$ cat src/rtl/fuzzy_entrada_cond.sv
// Purpose : fuzzy-controller input conditioner. It turns a (setpoint, medida)
//           sample into offset-coded error and delta-error values in 1..254.
// Latency : outputs and saida_valid update on the 2nd rising edge after the accepting edge.
// Backpr. : amostra_ready is high only in IDLE. After each capture the block
//           is busy for 1 + HOLD_CYCLES cycles and ignores amostra_valid.
//
// Ports
//   clk_0             single clock, rising edge
//   Srst              synchronous active-high reset
//   setpoint, medida  unsigned 8-bit reference and measured plant value
//   amostra_valid     a sample is offered on setpoint/medida
//   amostra_ready     block accepts a sample this cycle (registered, high only in IDLE)
//   Entrada_01        clamp(128 + e, 1, 254), where e = setpoint - medida_f
//   Entrada_02        clamp(128 + ((e - e_prev) >>> DE_SHIFT), 1, 254)
//   saida_valid       one-cycle pulse when Entrada_01/02 take new values
//   contador_amostras count of accepted samples, wraps 255 -> 0
//
// Optional feature: define COND_FILTRO_EN to enable a 2-tap average on
// medida: medida_f = (medida + medida_prev) >> 1.
module fuzzy_entrada_cond #(
    parameter int unsigned HOLD_CYCLES = 8,   // 1..255
    parameter int unsigned DE_SHIFT    = 1    // 0..3
) (
    input  logic       clk_0,
    input  logic       Srst,
    input  logic [7:0] setpoint,
    input  logic [7:0] medida,
    input  logic       amostra_valid,
    output logic       amostra_ready,
    output logic [7:0] Entrada_01,
    output logic [7:0] Entrada_02,
    output logic       saida_valid,
    output logic [7:0] contador_amostras
);

    typedef enum logic [1:0] {
        IDLE = 2'd0,
        CALC = 2'd1,
        HOLD = 2'd2
    } state_t;

    localparam logic [7:0] HOLD_LOAD = 8'(HOLD_CYCLES - 1);
    localparam logic [7:0] ZERO_CODE = 8'd128;

    state_t            state;
    logic [7:0]        hold_cnt;
    logic [7:0]        sp_q;        // captured setpoint
    logic [7:0]        mf_q;        // captured (possibly filtered) medida
    logic signed [9:0] e_prev;
    logic              has_prev;    // cleared by reset; set once a sample has gone through CALC

    // Measurement path: either the raw sample or the 2-tap average.
    logic [7:0] medida_f;
`ifdef COND_FILTRO_EN
    logic [7:0] medida_prev;
    logic [8:0] medida_sum;

    assign medida_sum = {1'b0, medida} + {1'b0, medida_prev};
    // On the first sample after reset there is no history, so medida is
    // averaged with itself. That gives medida.
    assign medida_f   = has_prev ? 8'(medida_sum >> 1) : medida;

    always_ff @(posedge clk_0) begin
        if (Srst) begin
            medida_prev <= 8'd0;
        end else if (state == IDLE && amostra_valid) begin
            medida_prev <= medida;
        end
    end
`else
    assign medida_f = medida;
`endif

    // Error and delta-error arithmetic. The widths are chosen so that no
    // intermediate value can overflow: e is in -255..255 and fits in 10 bits
    // signed. d is in -510..510. It is kept in 11 bits so the subtraction
    // has headroom.
    logic signed [9:0]  err;
    logic signed [10:0] dlt;
    logic signed [10:0] dlt_sh;

    assign err    = $signed({2'b00, sp_q}) - $signed({2'b00, mf_q});
    assign dlt    = has_prev ? ($signed({err[9], err}) - $signed({e_prev[9], e_prev}))
                             : 11'sd0;
    assign dlt_sh = dlt >>> DE_SHIFT;

    // Add the 128 offset and saturate into 1..254. The codes 0 and 255 are
    // never produced.
    function automatic logic [7:0] clamp_code(input logic signed [11:0] v);
        logic signed [11:0] s;
        s = v + 12'sd128;
        if (s < 12'sd1) begin
            return 8'd1;
        end else if (s > 12'sd254) begin
            return 8'd254;
        end else begin
            return s[7:0];
        end
    endfunction

    always_ff @(posedge clk_0) begin
        if (Srst) begin
            state             <= IDLE;
            hold_cnt          <= 8'd0;
            sp_q              <= 8'd0;
            mf_q              <= 8'd0;
            e_prev            <= 10'sd0;
            has_prev          <= 1'b0;
            Entrada_01        <= ZERO_CODE;
            Entrada_02        <= ZERO_CODE;
            saida_valid       <= 1'b0;
            amostra_ready     <= 1'b1;
            contador_amostras <= 8'd0;
        end else begin
            case (state)
                IDLE: begin
                    saida_valid <= 1'b0;
                    if (amostra_valid) begin
                        sp_q              <= setpoint;
                        mf_q              <= medida_f;
                        contador_amostras <= contador_amostras + 8'd1;
                        amostra_ready     <= 1'b0;
                        state             <= CALC;
                    end
                end

                CALC: begin
                    Entrada_01  <= clamp_code({{2{err[9]}}, err});
                    Entrada_02  <= clamp_code({dlt_sh[10], dlt_sh});
                    e_prev      <= err;
                    has_prev    <= 1'b1;
                    saida_valid <= 1'b1;
                    hold_cnt    <= HOLD_LOAD;
                    state       <= HOLD;
                end

                HOLD: begin
                    // saida_valid goes high only in the first HOLD cycle.
                    saida_valid <= 1'b0;
                    if (hold_cnt == 8'd0) begin
                        amostra_ready <= 1'b1;
                        state         <= IDLE;
                    end else begin
                        hold_cnt <= hold_cnt - 8'd1;
                    end
                end

                default: begin
                    saida_valid   <= 1'b0;
                    amostra_ready <= 1'b1;
                    state         <= IDLE;
                end
            endcase
        end
    end

endmodule

$ cat config.mk
export PLATFORM = asap7
export DESIGN_NAME = fuzzy_entrada_cond
export DESIGN_NICKNAME = d
export VERILOG_FILES = /design/src/rtl/fuzzy_entrada_cond.sv
export SDC_FILE = /design/constraint.sdc
export NUM_CORES = 1
export LEC_CHECK = 0
export BUFFER_PORTS_ARGS = -buffer_cell BUFx2_ASAP7_75t_R
export CAP_MARGIN = 40
export CORE_ASPECT_RATIO = 0.7
export CORE_UTILIZATION = 30
export CORNER = WC
export CTS_CLUSTER_SIZE = 30
export DETAILED_ROUTE_END_ITERATION = 8
export PLACE_DENSITY_LB_ADDON = 0.3
export SETUP_SLACK_MARGIN = 40.0
export SLEW_MARGIN = 20
export SYNTH_ARGS = -nofsm -noshare
export SYNTH_HDL_FRONTEND = slang
export SYNTH_SLANG_ARGS = --single-unit
$ cat constraint.sdc
# times in ps, capacitances in fF
create_clock -name clk_0 -period 965 [get_ports clk_0]
set_input_delay 0 -clock clk_0 [delete_from_list [all_inputs] [get_ports clk_0]]
set_output_delay 0 -clock clk_0 [all_outputs]
set_load 10 [all_outputs]
-- After elaboration in Yosys (flattened, before gate mapping)
Cells that the tools add are included.
- register bits: 62
- input port bits: 19
- output and inout bits: 26
- word-level logic and storage cells: 48
- add/subtract/negate cells: 6
- magnitude comparators: 4
- eq/ne operators: 5
- mux-type cells: 14
- bitwise logic cells: 1
- reductions and logical operators: 7
- operator list (operator ; number):
    8-bit two-way mux ; 5
    8-bit one-hot mux with 2 select lines ; 1
    10-bit by 9-bit adder with 11-bit output, second input constant ; 1
    11-bit by 9-bit greater-than comparator with 1-bit output, second input constant ; 1
    11-bit by 2-bit < comparator with 1-bit output, second input constant ; 1
    11-bit two-way mux ; 1
    9-bit by 9-bit adder with 10-bit output, second input constant ; 1
    10-bit by 9-bit greater-than comparator with 1-bit output, second input constant ; 1
    10-bit by 2-bit < comparator with 1-bit output, second input constant ; 1
    9-bit by 9-bit subtractor with 10-bit output ; 1
    8-bit by 8-bit subtractor with 9-bit output ; 1
    8-bit by 1-bit adder with 8-bit output, second input constant ; 1
    8-bit logical NOT ; 1
    8-bit by 1-bit subtractor with 8-bit output, second input constant ; 1
    2-bit != test, second input constant ; 3
    2-bit one-hot mux with 3 select lines ; 1
    2-bit AND reduction ; 3
    2-bit two-way mux ; 2
    1-bit two-way mux ; 3
    1-bit one-hot mux with 3 select lines ; 1
    3-bit AND reduction ; 1
    2-bit by 1-bit equality test with 1-bit output, second input constant ; 1
    2-bit equality test, second input constant ; 1
    2-bit logical NOT ; 1
    2 further kinds ; 2

-- Longest topological paths before layout
Gate-level depths: netlist (run 1).
- depth after elaboration: 7
- gate-level depth with buffers: 19
- mapped depth without buffers: 18

-- Worst setup path after synthesis (run 1)
No wires, ideal clock.
- path type: reg-to-reg
- from: register mf_q[0]
- to: register Entrada_02[1]
- setup time: 27.3 ps
- arrival: 851.7 ps
- data required time: 937.7 ps
- setup slack: 85.9 ps
- cell stages (with the launch flop): 20
- buffers on the path: 1
- period minus slack after synthesis: 879.1 ps
- cells stage by stage: DFFHQNx1 > INVx1 > NAND2x1 > FAx1 > INVx1 > FAx1 > INVx1 > FAx1 > FAx1 > INVx1 > FAx1 > XNOR2x2 > INVx1 > AO21x1 > NAND2x1 > AND5x1 > AND5x2 > OR3x1 > AO32x1 > BUFx3
- word-level cells in the longest chain between the ends: 7
- elaborated cells on any way between the ends: 8
- those cells by class: add/sub (3); order compare (2); mux (3)
- ends and longest elaborated chain (what ; RTL line ; source):
    from (decl) ; 48 ; logic [7:0] mf_q;
    from (signal assigned) ; 120 ; mf_q <= medida_f;
    8-bit by 8-bit subtractor with 9-bit output * ; 82 ; assign err = $signed({2'b00, sp_q}) - $signed({2'b00, mf_q});
    named net err[1] ; 78 ; logic signed [9:0] err;
    9-bit by 9-bit subtractor with 10-bit output * ; 83 ; assign dlt = has_prev ? ($signed({err[9], err}) - $signed({e_prev[9], e_prev}))
    11-bit two-way mux * ; 83 ;
    10-bit by 9-bit adder with 11-bit output * ; 91 ; s = v + 12'sd128;
    11-bit by 9-bit greater-than comparator with 1-bit output ; 94 ; end else if (s > 12'sd254) begin
    8-bit two-way mux ; 94 ;
    8-bit two-way mux * ; 92 ; if (s < 12'sd1) begin
    to (signal assigned) ; 129 ; Entrada_02 <= clamp_code({dlt_sh[10], dlt_sh});
    to (decl) ; 31 ; output logic [7:0] Entrada_02,
Mark *: on every way through the listed nets, which the timed path passes. The rest lies on a longest branch.
A chain may end at the register's enable or synchronous reset.

-- Worst setup path after layout (run 1)
- from: register mf_q[0]
- to: register Entrada_02[2]
The elaborated chain is that of the path after synthesis.

==> report_table.html, run 1 <==
<table>
<tr><th>Metric</th><th>Value</th></tr>
<tr><th colspan="2">Cells and area</th></tr>
<tr><td>Post-synthesis to final-layout area growth</td><td>12.6%</td></tr>
<tr><td>Final net count</td><td>559</td></tr>
<tr><td>Count of antenna diodes in the layout</td><td>0</td></tr>
<tr><td>Layout filler cell count</td><td>943</td></tr>
<tr><td>Fraction of layout cells with a size suffix above 1</td><td>44.0%</td></tr>
<tr><th colspan="2">Power and ir drop</th></tr>
<tr><td>Comb pwr share</td><td>40.7%</td></tr>
<tr><td>Pint</td><td>145 µW</td></tr>
<tr><td>Power density normalized to cell area</td><td>3300 mW/mm²</td></tr>
<tr><td>Switching power share of the total</td><td>34.0%</td></tr>
<tr><td>Relative contribution of the clock network to total power</td><td>26.9%</td></tr>
<tr><td>Power spent charging and discharging nets</td><td>75.3 µW</td></tr>
<tr><td>Static Leakage</td><td>0.809 µW</td></tr>
<tr><td>Max rail drop VDD</td><td>0.722 mV</td></tr>
<tr><td>Sequential power share</td><td>32.4%</td></tr>
<tr><th colspan="2">Logic synthesis</th></tr>
<tr><td>Top post-synthesis cells by count</td><td>62 x DFFHQNx1, 62 x INVx1, 45 x BUFx2</td></tr>
<tr><td>XOR/XNOR share of the synthesized area</td><td>5.65%</td></tr>
<tr><td>Combinational family with the most area after synthesis</td><td>compound AO/OA/AOI/OAI gates</td></tr>
<tr><td>Net Count, Synth</td><td>512</td></tr>
<tr><td>Yosys warning count</td><td>1</td></tr>
<tr><td>Compound-Gate Fraction of Synth Area</td><td>27.1%</td></tr>
<tr><td>Top-area cell type share of the netlist area</td><td>30.4%</td></tr>
<tr><td>Distinct cell type count of the synthesized netlist</td><td>43</td></tr>
<tr><td>Post-synthesis instance area</td><td>59.6 µm²</td></tr>
<tr><td>Top FF cell, synth</td><td>DFFHQNx1</td></tr>
<tr><td>Synth top area cells</td><td>DFFHQNx1 30%, OA211x2 7.4%, NAND2x1 6.0%, BUFx2 5.5%, INVx1 4.6%</td></tr>
<tr><td>Cells after Synth</td><td>488</td></tr>
<tr><td>Yosys top cell by area</td><td>DFFHQNx1</td></tr>
<tr><td>Share of synthesized cell area in full adder, half adder and majority cells</td><td>2.82%</td></tr>
<tr><td>Fraction of the yosys area taken by sequential cells</td><td>30.4%</td></tr>
<tr><td>Post-synth ARST share</td><td>0%</td></tr>
<tr><td>Synth Register Bits</td><td>62</td></tr>
<tr><td>Synth Area per Inst</td><td>0.122 µm²</td></tr>
<tr><td>Area share of and/or/nand/nor cells after synthesis</td><td>21.4%</td></tr>
<tr><th colspan="2">Global routing</th></tr>
<tr><td>Via count of the first global-routing pass</td><td>3967</td></tr>
<tr><td>Fraction of M2 tracks used by global routing</td><td>13.0%</td></tr>
<tr><td>Wire length of the first global-routing pass</td><td>1870 µm</td></tr>
<tr><td>Grt ovf</td><td>0</td></tr>
<tr><td>GR Util M3</td><td>10.2%</td></tr>
<tr><td>Maximum number of pins on one net before global-route repair</td><td>51</td></tr>
<tr><td>Total global-route track usage</td><td>5.54%</td></tr>
<tr><td>Top Usage Layer GRT</td><td>M2</td></tr>
<tr><td>M4 capacity usage during global routing</td><td>1.95%</td></tr>
<tr><th colspan="2">Timing</th></tr>
<tr><td>Post-layout worst setup margin</td><td>80.8 ps</td></tr>
<tr><td>Setup repair after global routing missed its margin</td><td>false</td></tr>
<tr><td>Slew of the pin with the lowest slew margin</td><td>190 ps</td></tr>
<tr><td>Max_slew headroom</td><td>40.5%</td></tr>
<tr><td>Maximum clock skew at final layout</td><td>6.75 ps</td></tr>
<tr><td>Period Utilization, post-route</td><td>91.6%</td></tr>
<tr><td>Max-slew violation count</td><td>0</td></tr>
<tr><td>Endpoints failing hold</td><td>0</td></tr>
<tr><td>Clock period minus final worst setup slack</td><td>884 ps</td></tr>
<tr><td>Maximum clock frequency</td><td>1.13 GHz</td></tr>
<tr><td>Final number of setup-violating endpoints</td><td>0</td></tr>
<tr><td>Fin Hold WS</td><td>5.03 ps</td></tr>
<tr><td>Total negative slack</td><td>0 ps</td></tr>
<tr><th colspan="2">Floorplanning</th></tr>
<tr><td>Core region area</td><td>195 µm²</td></tr>
<tr><td>Height of the die</td><td>13.8 µm</td></tr>
<tr><td>Die boundary width</td><td>18.8 µm</td></tr>
<tr><td>Top-level port count</td><td>45</td></tr>
<tr><td>Starting utilization of the core area</td><td>30.5%</td></tr>
<tr><td>Die Area</td><td>260 µm²</td></tr>
<tr><td>Number of rows created at floorplan</td><td>43</td></tr>
<tr><th colspan="2">Routing</th></tr>
<tr><td>Routed wirelength normalized by instance count</td><td>1.85 µm</td></tr>
<tr><td>Routed Antenna Nets</td><td>0</td></tr>
<tr><td>M3 wirelength from detailed routing</td><td>525 µm</td></tr>
<tr><td>First-pass DRT Iterations</td><td>4</td></tr>
<tr><td>Final Routed Wirelength</td><td>1160 µm</td></tr>
<tr><td>Violation count after the first detailed-route iteration</td><td>129</td></tr>
<tr><td>Post-route DRC violation count</td><td>0</td></tr>
<tr><td>Total length of routed M4 wires</td><td>71 µm</td></tr>
<tr><td>Total number of vias</td><td>4348</td></tr>
<tr><td>M2 layer wirelength in the final routing</td><td>516 µm</td></tr>
<tr><td>Via density per instance</td><td>6.96</td></tr>
<tr><th colspan="2">Clock tree</th></tr>
<tr><td>Number of clock buffers inserted by TritonCTS</td><td>9</td></tr>
<tr><td>Clock-pin slew on the worst setup and hold paths</td><td>32 ps</td></tr>
<tr><td>Clock tree root buffer cell</td><td>BUFx4</td></tr>
<tr><td>CTS tree</td><td>built</td></tr>
<tr><td>Clock sinks</td><td>62</td></tr>
<tr><td>Clock latency reported for the late side of the worst-skew pair</td><td>93 ps</td></tr>
<tr><td>Number of H-tree levels</td><td>3</td></tr>
<tr><td>Number of buffers between clock root and the deepest sink</td><td>2</td></tr>
<tr><th colspan="2">Status</th></tr>
<tr><td>Status</td><td>complete, no violations</td></tr>
<tr><th colspan="2">Setup path</th></tr>
<tr><td>Delay of the slowest critical-path stage</td><td>95 ps</td></tr>
<tr><td>Destination of the worst register-to-register timing path</td><td>Entrada_02[2]</td></tr>
<tr><td>Startpoint Class</td><td>register</td></tr>
<tr><td>Endpoint class of the critical path</td><td>register</td></tr>
<tr><td>Worst reg2reg path startpoint</td><td>mf_q[0]</td></tr>
<tr><td>CP required</td><td>1036 ps</td></tr>
<tr><td>CP arrival</td><td>956 ps</td></tr>
<tr><td>Startpoint of the most critical setup path</td><td>mf_q[0]</td></tr>
<tr><td>Critical path type</td><td>reg2reg</td></tr>
<tr><td>Reg-to-reg setup timing slack</td><td>81 ps</td></tr>
<tr><td>Worst Reg-to-Reg Cells</td><td>18</td></tr>
<tr><td>Worst-path maximum fanout</td><td>7</td></tr>
<tr><td>Cell-by-cell trace of the critical path</td><td>INVx1 &gt; NAND2x1 &gt; FAx1 &gt; INVx1 &gt; FAx1 &gt; INVx1 &gt; FAx1 &gt; FAx1 &gt; INVx1 &gt; FAx1 &gt; XNOR2x2 &gt; INVx1 &gt; AO21x1 &gt; NAND2x1 &gt; AND5x1 &gt; AND5x2 &gt; OR3x1 &gt; AO32x1</td></tr>
<tr><td>Highest-delay cell along the critical path</td><td>DFFHQNx1</td></tr>
<tr><th colspan="2">Place</th></tr>
<tr><td>IO Port Bufs</td><td>44</td></tr>
<tr><td>Total half-perimeter wirelength after legalization and detailed placement</td><td>849 µm</td></tr>
<tr><td>Routability Congestion</td><td>0.546</td></tr>
<tr><td>Pre-CTS WS</td><td>59.5 ps</td></tr>
<tr><th colspan="2">Min path</th></tr>
<tr><td>Worst hold endpoint</td><td>amostra_ready</td></tr>
<tr><td>Startpoint of the lowest-slack hold path</td><td>amostra_valid</td></tr>
<tr><td>Worst Hold Class</td><td>in2reg</td></tr>
<tr><td>WHS Path Cells</td><td>5</td></tr>
<tr><th colspan="2">Flow run</th></tr>
<tr><td>Count of maximum capacitance violations</td><td>0</td></tr>
</table>
## through the flow
stage | std cells | power [µW] | util, % | cell area (µm²)
2_1_floorplan | 488 | 154 | - | 59.6
3_3_place_gp | 562 | 159 | 31.1 | 60.7
3_5_place_dp | 562 | 160 | 31.1 | 60.7
4_1_cts | 614 | 220 | 33.7 | 65.8
5_1_grt | 625 | 229 | 34.4 | 67.0
6_report | 625 | 221 | 34.4 | 67.0
## worst max-delay path, delay by kind of cell (launching register included)
family          cells  cell delay, ps
flops               1              95
compound gates      2              78
simple gates        5             229
xor+xnor            1              51
fa+ha+maj           5             252
buf+inv             5             158
## layout by cell type (no fill, tap or decap), types with 4 or more instances in the layout
master | netlist | layout
AO21x1 | 26 | 26
OAI21x1 | 10 | 10
AO32x1 | 10 | 10
OA31x2 | 4 | 4
BUFx4 | 0 | 9
XNOR2x2 | 14 | 14
MAJx2 | 5 | 5
BUFx2 | 45 | 92
AO22x1 | 4 | 4
AOI21x1 | 12 | 12
FAx1 | 5 | 5
OR3x1 | 18 | 18
INVx1 | 62 | 61
NOR2x1 | 11 | 11
OA211x2 | 38 | 38
NAND2x1 | 41 | 41
BUFx10 | 0 | 5
DFFHQNx1 | 62 | 62
OR2x2 | 9 | 9
OA21x2 | 19 | 19
AND2x2 | 19 | 19
XOR2x2 | 7 | 7
OR4x1 | 8 | 8
AND4x1 | 5 | 5
AND3x1 | 15 | 15
## registers in the layout (all words and copies together), names as in the netlist
name and flops:
state 2, amostra_ready 1, saida_valid 1, contador_amostras 8, Entrada_01 8, mf_q 8
sp_q 8, e_prev 9, has_prev 1, Entrada_02 8, hold_cnt 8
## what timing repair did
action                     4_1_cts  5_1_grt
hold buffers                    37        4
gates resized for setup          0        0
hold endpoints to repair        28        4
setup buffers                    0        3
setup endpoints to repair        0        7
## how the worst max path moves through the flow
stage / slack [ps] / to / cells after the start
2_1_floorplan: 86 / Entrada_02[1] / 19
3_3_place_gp: 73 / Entrada_02[4] / 18
3_5_place_dp: 60 / Entrada_02[3] / 18
4_1_cts: 54 / Entrada_02[3] / 18
5_1_grt: 40 / Entrada_02[6] / 18
6_report: 81 / Entrada_02[2] / 18
## area by class of cell
cell class,count,area [µm²],area share (%)
clock buffers,15,2.35,3.50
repair buffers,95,7.41,11.0
flip-flops and latches,62,18.1,27.0
inverters,63,2.78,4.15
well taps,86,2.51,3.74
multi-input cells,304,33.9,50.6
## power groups by stage
stage          Sequential (µW)  Clock, µW  Combinational (µW)
6_report                  71.6       59.6                90.1
5_1_grt                   72.0       62.7                94.1
4_1_cts                   71.6       60.4                88.3
3_5_place_dp              73.9          0                86.0
3_3_place_gp              73.8          0                85.4
2_1_floorplan             72.1          0                82.2
## routing by layer
layer | vias to the layer above | part of all wire, %
M7 | - | 0
M4 | 42 | 6.1
M3 | 182 | 45
M2 | 2391 | 45
M5 | 0 | 3.9
M1 | 1733 | -
M6 | 0 | 0
## cell families after synthesis
logic type | count (synthesis)
flip-flops | 62
XOR/XNOR | 21
AO/OA/AOI/OAI | 137
AND/OR/NAND/NOR | 136
buffers and inverters | 122
adder cells (fa/ha/maj) | 10
No activity file was read; power rests on OpenSTA's default activity.
==> run 2, diff against run 1 <==
CTS_BUF_LIST = BUFx2_ASAP7_75t_R BUFx4_ASAP7_75t_R BUFx8_ASAP7_75t_R   (was not set)
CTS_CLUSTER_SIZE = not set   (was 30)
==> run 2 against run 1 <==
  * Global-route usage barely moved
  * Critical path depth did not move
  * Combinational power barely moved
  * Non-clock buffer count fell by 2
  * Utilization fell by 0.58 points
  * Sequential cell count did not move
  * Sequential share of layout area rose by 0.47 points
  * Largest cell class unchanged
==> report_table.html, run 2 (synthesis results as in run 1) <==
<table>
<tr><th>Metric</th><th>Value</th></tr>
<tr><th colspan="2">Timing</th></tr>
<tr><td>Max-slew violation count</td><td>0 (unchanged)</td></tr>
<tr><td>Period Utilization, post-route</td><td>91.8% (+0.13 points)</td></tr>
<tr><td>Final number of setup-violating endpoints</td><td>0 (unchanged)</td></tr>
<tr><td>Endpoints failing hold</td><td>0 (unchanged)</td></tr>
<tr><td>Total negative slack</td><td>0 ps (unchanged)</td></tr>
<tr><td>Clock period minus final worst setup slack</td><td>885 ps (+1.27 ps)</td></tr>
<tr><td>Setup repair after global routing missed its margin</td><td>false</td></tr>
<tr><td>Slew of the pin with the lowest slew margin</td><td>187 ps (-3.64 ps)</td></tr>
<tr><td>Maximum clock frequency</td><td>1.13 GHz (-0.14%)</td></tr>
<tr><td>Maximum clock skew at final layout</td><td>7.05 ps (+0.300 ps)</td></tr>
<tr><td>Max_slew headroom</td><td>41.7% (+1.1 points)</td></tr>
<tr><th colspan="2">Setup path</th></tr>
<tr><td>Endpoint class of the critical path</td><td>register</td></tr>
<tr><td>Worst-path maximum fanout</td><td>7 (unchanged)</td></tr>
<tr><td>Worst Reg-to-Reg Cells</td><td>18 (unchanged)</td></tr>
<tr><td>Critical path type</td><td>reg2reg</td></tr>
<tr><td>Reg-to-reg setup timing slack</td><td>80 ps (about the same)</td></tr>
<tr><td>Worst reg2reg path startpoint</td><td>mf_q[0]</td></tr>
<tr><td>CP required</td><td>1036 ps (about the same)</td></tr>
<tr><td>Startpoint Class</td><td>register</td></tr>
<tr><td>CP arrival</td><td>957 ps (about the same)</td></tr>
<tr><td>Destination of the worst register-to-register timing path</td><td>Entrada_02[2]</td></tr>
<tr><th colspan="2">Cells and area</th></tr>
<tr><td>Final net count</td><td>557 (-0.36%)</td></tr>
<tr><td>Largest Register</td><td>e_prev</td></tr>
<tr><td>Area of all placed cells without fillers</td><td>65.9 µm² (-1.7%)</td></tr>
<tr><td>Flip-flop count of the largest register after layout</td><td>9 (unchanged)</td></tr>
<tr><td>Fraction of layout cells with a size suffix above 1</td><td>43.8% (-0.21 points)</td></tr>
<tr><td>Leading cell types in the layout, fill and taps excluded</td><td>90 x BUFx2, 62 x DFFHQNx1, 61 x INVx1, 41 x NAND2x1, 38 x OA211x2</td></tr>
<tr><td>Post-synthesis to final-layout area growth</td><td>10.6%</td></tr>
<tr><td>Most common cell after layout, fill and taps aside</td><td>BUFx2</td></tr>
<tr><td>Count of antenna diodes in the layout</td><td>0 (unchanged)</td></tr>
<tr><th colspan="2">Clock tree</th></tr>
<tr><td>Clock latency reported for the late side of the worst-skew pair</td><td>93 ps (about the same)</td></tr>
<tr><td>Number of buffers between clock root and the deepest sink</td><td>2 (unchanged)</td></tr>
<tr><td>Number of H-tree levels</td><td>3 (unchanged)</td></tr>
<tr><td>Post-cts sizing count</td><td>0 (unchanged)</td></tr>
<tr><td>Clock sinks</td><td>62 (unchanged)</td></tr>
<tr><td>Number of clock buffers inserted by TritonCTS</td><td>9 (unchanged)</td></tr>
<tr><td>Clock tree root buffer cell</td><td>BUFx4</td></tr>
<tr><td>Clock-pin slew on the worst setup and hold paths</td><td>32 ps (about the same)</td></tr>
<tr><td>CTS tree</td><td>built</td></tr>
<tr><th colspan="2">Routing</th></tr>
<tr><td>Via density per instance</td><td>6.95 (about the same)</td></tr>
<tr><td>Routed wirelength normalized by instance count</td><td>1.86 µm (+0.49%)</td></tr>
<tr><td>Post-route DRC violation count</td><td>0 (unchanged)</td></tr>
<tr><td>Routed Antenna Nets</td><td>0 (unchanged)</td></tr>
<tr><td>Final Routed Wirelength</td><td>1160 µm (+0.17%)</td></tr>
<tr><td>First-pass DRT Iterations</td><td>4 (unchanged)</td></tr>
<tr><td>Violation count after the first detailed-route iteration</td><td>120 (-7.0%)</td></tr>
<tr><td>Total number of vias</td><td>4332 (-0.37%)</td></tr>
<tr><th colspan="2">Power and ir drop</th></tr>
<tr><td>Max rail drop VDD</td><td>0.671 mV (-7.2%)</td></tr>
<tr><td>Power density normalized to cell area</td><td>3030 mW/mm² (-8.3%)</td></tr>
<tr><td>Static Leakage</td><td>0.783 µW (-3.2%)</td></tr>
<tr><th colspan="2">Global routing</th></tr>
<tr><td>Via count of the first global-routing pass</td><td>3970 (+0.076%)</td></tr>
<tr><td>Wire length of the first global-routing pass</td><td>1870 µm (about the same)</td></tr>
<tr><td>Total global-route track usage</td><td>5.53% (-0.011 points)</td></tr>
<tr><td>Grt ovf</td><td>0 (unchanged)</td></tr>
<tr><td>Maximum number of pins on one net before global-route repair</td><td>51 (unchanged)</td></tr>
<tr><th colspan="2">Place</th></tr>
<tr><td>Routability Congestion</td><td>0.546 (unchanged)</td></tr>
<tr><td>Total half-perimeter wirelength after legalization and detailed placement</td><td>849 µm (unchanged)</td></tr>
<tr><td>Standard cell area after detailed placement</td><td>60.7 µm² (unchanged)</td></tr>
<tr><td>IO Port Bufs</td><td>44 (unchanged)</td></tr>
<tr><th colspan="2">Status</th></tr>
<tr><td>Status</td><td>complete, no violations</td></tr>
<tr><th colspan="2">Floorplanning</th></tr>
<tr><td>Die Area</td><td>260 µm² (unchanged)</td></tr>
<tr><td>Top-level port count</td><td>45 (unchanged)</td></tr>
<tr><td>Starting utilization of the core area</td><td>30.5% (unchanged)</td></tr>
<tr><td>Height of the die</td><td>13.8 µm (unchanged)</td></tr>
<tr><td>Die boundary width</td><td>18.8 µm (unchanged)</td></tr>
<tr><td>Number of rows created at floorplan</td><td>43 (unchanged)</td></tr>
<tr><td>Core region area</td><td>195 µm² (unchanged)</td></tr>
<tr><th colspan="2">Min path</th></tr>
<tr><td>Worst hold endpoint</td><td>amostra_ready</td></tr>
<tr><td>Worst Hold Class</td><td>in2reg</td></tr>
<tr><td>WHS Path Cells</td><td>5 (unchanged)</td></tr>
<tr><td>Startpoint of the lowest-slack hold path</td><td>amostra_valid</td></tr>
<tr><th colspan="2">Flow run</th></tr>
<tr><td>Count of maximum capacitance violations</td><td>0 (unchanged)</td></tr>
</table>
==> run 2: changes by cell type in the layout (fill, tap and decap cells not counted), sizes merged <==
cell | before | now
BUF | 110 | 104
INV | 63 | 67
==> run 2: repair_timing <==
| item | CTS | global route |
|---|---|---|
| setup buffers | 0 | 3 |
| hold buffers | 37 | 2 |
| endpoints found under the hold margin | 28 | 2 |
| endpoints found under the setup margin | 0 | 7 |
==> run 2: stage by stage <==
| stage | hold WS, ps | setup WS, ps | utilization (%) | instances | total power [µW] |
|---|---|---|---|---|---|
| 6_report | 5.30 | 79.6 | 33.8 | 623 | 199 |
| 5_1_grt | -0.280 | 40.3 | 33.8 | 623 | 207 |
| 4_1_cts | 2.57 | 54.3 | 33.2 | 614 | 198 |
| 3_5_place_dp | 56.2 | 59.5 | 31.1 | 562 | 160 |
| 3_3_place_gp | 56.1 | 73.4 | 31.1 | 562 | 159 |
| 2_1_floorplan | 32.3 | 85.9 | - | 488 | 154 |
==> run 2: layer usage <==
metal  global-route usage, %  vias to the layer above  routed length (µm)
M1                         -                     1730                   -
M2                      13.0                     2378                 520
M3                      10.2                      180                 529
M4                      1.95                       44                  65
M5                      1.92                        0                  44
M6                         0                        0                   0
M7                         0                        -                   0
==> run 2: cell type report <==
cell class                 count  area, µm²
clock inverter                 4      0.292
fill                         948        129
clock buffer                  11       1.06
sequential                    62       18.1
inverter                      63       2.78
timing repair buffer          93       7.26
tap                           86       2.51
multi-input combinational    304       33.9
==> run 2: worst max-delay path, cell delays in order, from the launching register on <==
cell and delay (ps):
DFFHQNx1 95, INVx1 26, NAND2x1 30, FAx1 77
INVx1 46, FAx1 44, INVx1 28, FAx1 46
FAx1 40, INVx1 41, FAx1 44, XNOR2x2 52
INVx1 18, AO21x1 43, NAND2x1 27, AND5x1 63
AND5x2 76, OR3x1 33, AO32x1 35
==> run 2: worst max path at each step <==
| stage | to | from | slack, ps |
|---|---|---|---|
| finish | Entrada_02[2] | mf_q[0] | 80 |
| global route | Entrada_02[6] | mf_q[0] | 40 |
| CTS | Entrada_02[3] | mf_q[0] | 54 |
| detailed placement | Entrada_02[3] | mf_q[0] | 60 |
| global placement | Entrada_02[4] | mf_q[0] | 73 |
| floorplan | Entrada_02[1] | mf_q[0] | 86 |
==> run 2: where the power goes <==
part	total [µW]	internal (µW)	switching, µW
clock network	37.8	15.9	21.9
registers	71.6	66.3	5.10
logic	90.0	41.2	48.2
==> run 3, diff against run 2 <==
==> constraint.sdc (replaced) <==
# times in ps, capacitances in fF
create_clock -name clk_0 -period 965 [get_ports clk_0]
set_input_delay 96.5 -clock clk_0 [delete_from_list [all_inputs] [get_ports clk_0]]
set_output_delay 96.5 -clock clk_0 [all_outputs]
set_load 10 [all_outputs]
==> run 3 against run 2 <==
  * Sequential power hardly changed
  * Clock skew is 0.074 ps lower
  * Clock-buffer cell count stayed put
  * Die area stayed put
  * Critical path type unchanged
  * Via count is 3.7% lower
  * Global-route usage is 0.077 points lower
  * Combinational power is 2.2% lower
  * Sequential cell count stayed put
  * Highest routed layer unchanged
  * First-iteration DRC count is 7.5% lower
  * Fmax hardly changed
==> report_table.html, run 3 (synthesis results as in run 1) <==
<table>
<tr><th>Metric</th><th>Value</th></tr>
<tr><th colspan="2">Routing</th></tr>
<tr><td>Via density per instance</td><td>7.14 (+2.7%)</td></tr>
<tr><td>M2 layer wirelength in the final routing</td><td>512 µm (-1.5%)</td></tr>
<tr><td>Violation count after the first detailed-route iteration</td><td>111 (-7.5%)</td></tr>
<tr><td>First-pass DRT Iterations</td><td>4 (unchanged)</td></tr>
<tr><td>Total length of routed M4 wires</td><td>68 µm (+4.6%)</td></tr>
<tr><td>Post-route DRC violation count</td><td>0 (unchanged)</td></tr>
<tr><td>Routed wirelength normalized by instance count</td><td>1.96 µm (+5.2%)</td></tr>
<tr><td>Routed Antenna Nets</td><td>0 (unchanged)</td></tr>
<tr><td>Total number of vias</td><td>4170 (-3.7%)</td></tr>
<tr><td>M3 wirelength from detailed routing</td><td>515 µm (-2.6%)</td></tr>
<tr><td>Final Routed Wirelength</td><td>1140 µm (-1.4%)</td></tr>
<tr><th colspan="2">Flow run</th></tr>
<tr><td>Count of maximum capacitance violations</td><td>0 (unchanged)</td></tr>
<tr><th colspan="2">Clock tree</th></tr>
<tr><td>Clock sinks</td><td>62 (unchanged)</td></tr>
<tr><td>CTS tree</td><td>built</td></tr>
<tr><td>Number of buffers between clock root and the deepest sink</td><td>2 (unchanged)</td></tr>
<tr><td>Hold-fix buffers at CTS</td><td>0 (-100%)</td></tr>
<tr><td>Number of clock buffers inserted by TritonCTS</td><td>9 (unchanged)</td></tr>
<tr><td>Number of H-tree levels</td><td>3 (unchanged)</td></tr>
<tr><td>Clock latency reported for the late side of the worst-skew pair</td><td>92 ps (about the same)</td></tr>
<tr><td>Clock tree root buffer cell</td><td>BUFx4</td></tr>
<tr><td>Clock-pin slew on the worst setup and hold paths</td><td>33 ps (about the same)</td></tr>
<tr><td>Post-cts sizing count</td><td>0 (unchanged)</td></tr>
<tr><td>Number of setup buffers added after CTS</td><td>0 (unchanged)</td></tr>
<tr><th colspan="2">Place</th></tr>
<tr><td>Pre-CTS WS</td><td>59.5 ps (unchanged)</td></tr>
<tr><td>Standard cell area after detailed placement</td><td>60.7 µm² (unchanged)</td></tr>
<tr><td>IO Port Bufs</td><td>44 (unchanged)</td></tr>
<tr><td>Routability Congestion</td><td>0.546 (unchanged)</td></tr>
<tr><td>Number of cells in the design after placement</td><td>562 (unchanged)</td></tr>
<tr><td>Total half-perimeter wirelength after legalization and detailed placement</td><td>849 µm (unchanged)</td></tr>
<tr><th colspan="2">Cells and area</th></tr>
<tr><td>Fraction of layout cells with a size suffix above 1</td><td>39.4% (-4.4 points)</td></tr>
<tr><td>Flip-flop count of the largest register after layout</td><td>9 (unchanged)</td></tr>
<tr><td>Post-synthesis to final-layout area growth</td><td>5.88%</td></tr>
<tr><td>Count of antenna diodes in the layout</td><td>0 (unchanged)</td></tr>
<tr><td>Final Non-Filler Cells</td><td>584 (-6.3%)</td></tr>
<tr><td>Area of all placed cells without fillers</td><td>63.1 µm² (-4.3%)</td></tr>
<tr><td>Leading cell types in the layout, fill and taps excluded</td><td>62 x DFFHQNx1, 61 x INVx1, 51 x BUFx2, 41 x NAND2x1, 38 x OA211x2</td></tr>
<tr><td>Largest Register</td><td>e_prev</td></tr>
<tr><td>Final net count</td><td>518 (-7.0%)</td></tr>
<tr><td>Most common cell after layout, fill and taps aside</td><td>DFFHQNx1</td></tr>
<tr><th colspan="2">Setup path</th></tr>
<tr><td>Cell-by-cell trace of the critical path</td><td>INVx1 &gt; NAND2x1 &gt; FAx1 &gt; INVx1 &gt; FAx1 &gt; INVx1 &gt; FAx1 &gt; FAx1 &gt; INVx1 &gt; FAx1 &gt; XNOR2x2 &gt; INVx1 &gt; AO21x1 &gt; NAND2x1 &gt; AND5x1 &gt; AND5x2 &gt; OR3x1 &gt; AO32x1</td></tr>
<tr><td>CP arrival</td><td>956 ps (about the same)</td></tr>
<tr><td>Critical path buffer and inverter count</td><td>5 (unchanged)</td></tr>
<tr><td>Critical path type</td><td>reg2reg</td></tr>
<tr><td>Reg-to-reg setup timing slack</td><td>80 ps (about the same)</td></tr>
<tr><td>Startpoint Class</td><td>register</td></tr>
<tr><td>CP required</td><td>1036 ps (about the same)</td></tr>
<tr><td>Kind of cell with the highest combined delay on the critical path</td><td>adder cells</td></tr>
<tr><td>Endpoint class of the critical path</td><td>register</td></tr>
<tr><td>Delay of the slowest critical-path stage</td><td>95 ps (about the same)</td></tr>
<tr><td>Highest-delay cell along the critical path</td><td>DFFHQNx1</td></tr>
<tr><td>Worst-path maximum fanout</td><td>7 (unchanged)</td></tr>
<tr><th colspan="2">Status</th></tr>
<tr><td>Status</td><td>complete, no violations</td></tr>
<tr><th colspan="2">Global routing</th></tr>
<tr><td>Total global-route track usage</td><td>5.45% (-0.077 points)</td></tr>
<tr><td>Via count of the first global-routing pass</td><td>3798 (-4.3%)</td></tr>
<tr><td>Grt ovf</td><td>0 (unchanged)</td></tr>
<tr><td>Wire length of the first global-routing pass</td><td>1840 µm (-1.7%)</td></tr>
<tr><td>Maximum number of pins on one net before global-route repair</td><td>51 (unchanged)</td></tr>
<tr><th colspan="2">Floorplanning</th></tr>
<tr><td>Core region area</td><td>195 µm² (unchanged)</td></tr>
<tr><td>Die boundary width</td><td>18.8 µm (unchanged)</td></tr>
<tr><td>Starting utilization of the core area</td><td>30.5% (unchanged)</td></tr>
<tr><td>Top-level port count</td><td>45 (unchanged)</td></tr>
<tr><td>Die Area</td><td>260 µm² (unchanged)</td></tr>
<tr><td>Height of the die</td><td>13.8 µm (unchanged)</td></tr>
<tr><td>Number of rows created at floorplan</td><td>43 (unchanged)</td></tr>
<tr><th colspan="2">Timing</th></tr>
<tr><td>Final number of setup-violating endpoints</td><td>0 (unchanged)</td></tr>
<tr><td>Max-slew violation count</td><td>0 (unchanged)</td></tr>
<tr><td>Maximum clock frequency</td><td>1.13 GHz (about the same)</td></tr>
<tr><td>Post-layout worst setup margin</td><td>80.1 ps (+0.557 ps)</td></tr>
<tr><td>Maximum clock skew at final layout</td><td>6.97 ps (-0.0739 ps)</td></tr>
<tr><td>Fin Hold WS</td><td>50.3 ps (+45.0 ps)</td></tr>
<tr><td>Period Utilization, post-route</td><td>91.7% (about the same)</td></tr>
<tr><td>Max_slew headroom</td><td>39.8% (-1.8 points)</td></tr>
<tr><td>Slew of the pin with the lowest slew margin</td><td>193 ps (+5.83 ps)</td></tr>
<tr><td>Clock period minus final worst setup slack</td><td>885 ps (-0.557 ps)</td></tr>
<tr><td>Setup repair after global routing missed its margin</td><td>false</td></tr>
<tr><td>Total negative slack</td><td>0 ps (unchanged)</td></tr>
<tr><td>Endpoints failing hold</td><td>0 (unchanged)</td></tr>
<tr><th colspan="2">Power and ir drop</th></tr>
<tr><td>Max rail drop VDD</td><td>0.670 mV (about the same)</td></tr>
<tr><td>Power density normalized to cell area</td><td>3130 mW/mm² (+3.4%)</td></tr>
<tr><td>Static Leakage</td><td>0.746 µW (-4.7%)</td></tr>
<tr><th colspan="2">Min path</th></tr>
<tr><td>Worst Hold Class</td><td>in2reg</td></tr>
</table>
-- run 3: where the power goes --
group / leakage [µW] / internal (µW) / switching [µW] / total, µW
logic: 0.558 / 39.6 / 47.8 / 88.0
registers: 0.168 / 66.3 / 5.08 / 71.6
clock network: 0.0210 / 15.9 / 21.8 / 37.7
-- run 3: per-stage QoR --
| stage | power [µW] | util [%] |
|---|---|---|
| 2_1_floorplan | 154 | - |
| 3_3_place_gp | 159 | 31.1 |
| 3_5_place_dp | 160 | 31.1 |
| 4_1_cts | 196 | 31.8 |
| 5_1_grt | 205 | 32.3 |
| 6_report | 197 | 32.3 |
-- run 3: layer usage --
| layer | share of wire [%] | global-route usage, % |
|---|---|---|
| M2 | 45 | 12.8 |
| M6 | 0 | 0 |
| M3 | 45 | 9.94 |
| M7 | 0 | 0 |
| M5 | 4.1 | 1.92 |
| M4 | 5.9 | 2.00 |
-- run 3: path summary, 6_finish.rpt --
kind,depth (start not counted),to,start
max,18,Entrada_02[4],mf_q[0]
min,2,sp_q[4],setpoint[4]
max reg2reg,18,Entrada_02[4],mf_q[0]
min reg2reg,1,amostra_ready,amostra_ready
-- run 3: cell type report --
class / count / area (µm²)
fillers: 899 / 132
multi-input cells: 304 / 33.9
flip-flops and latches: 62 / 18.1
repair buffers: 54 / 4.42
inverters: 63 / 2.78
well taps: 86 / 2.51
clock buffers: 11 / 1.06
clock inverters: 4 / 0.292
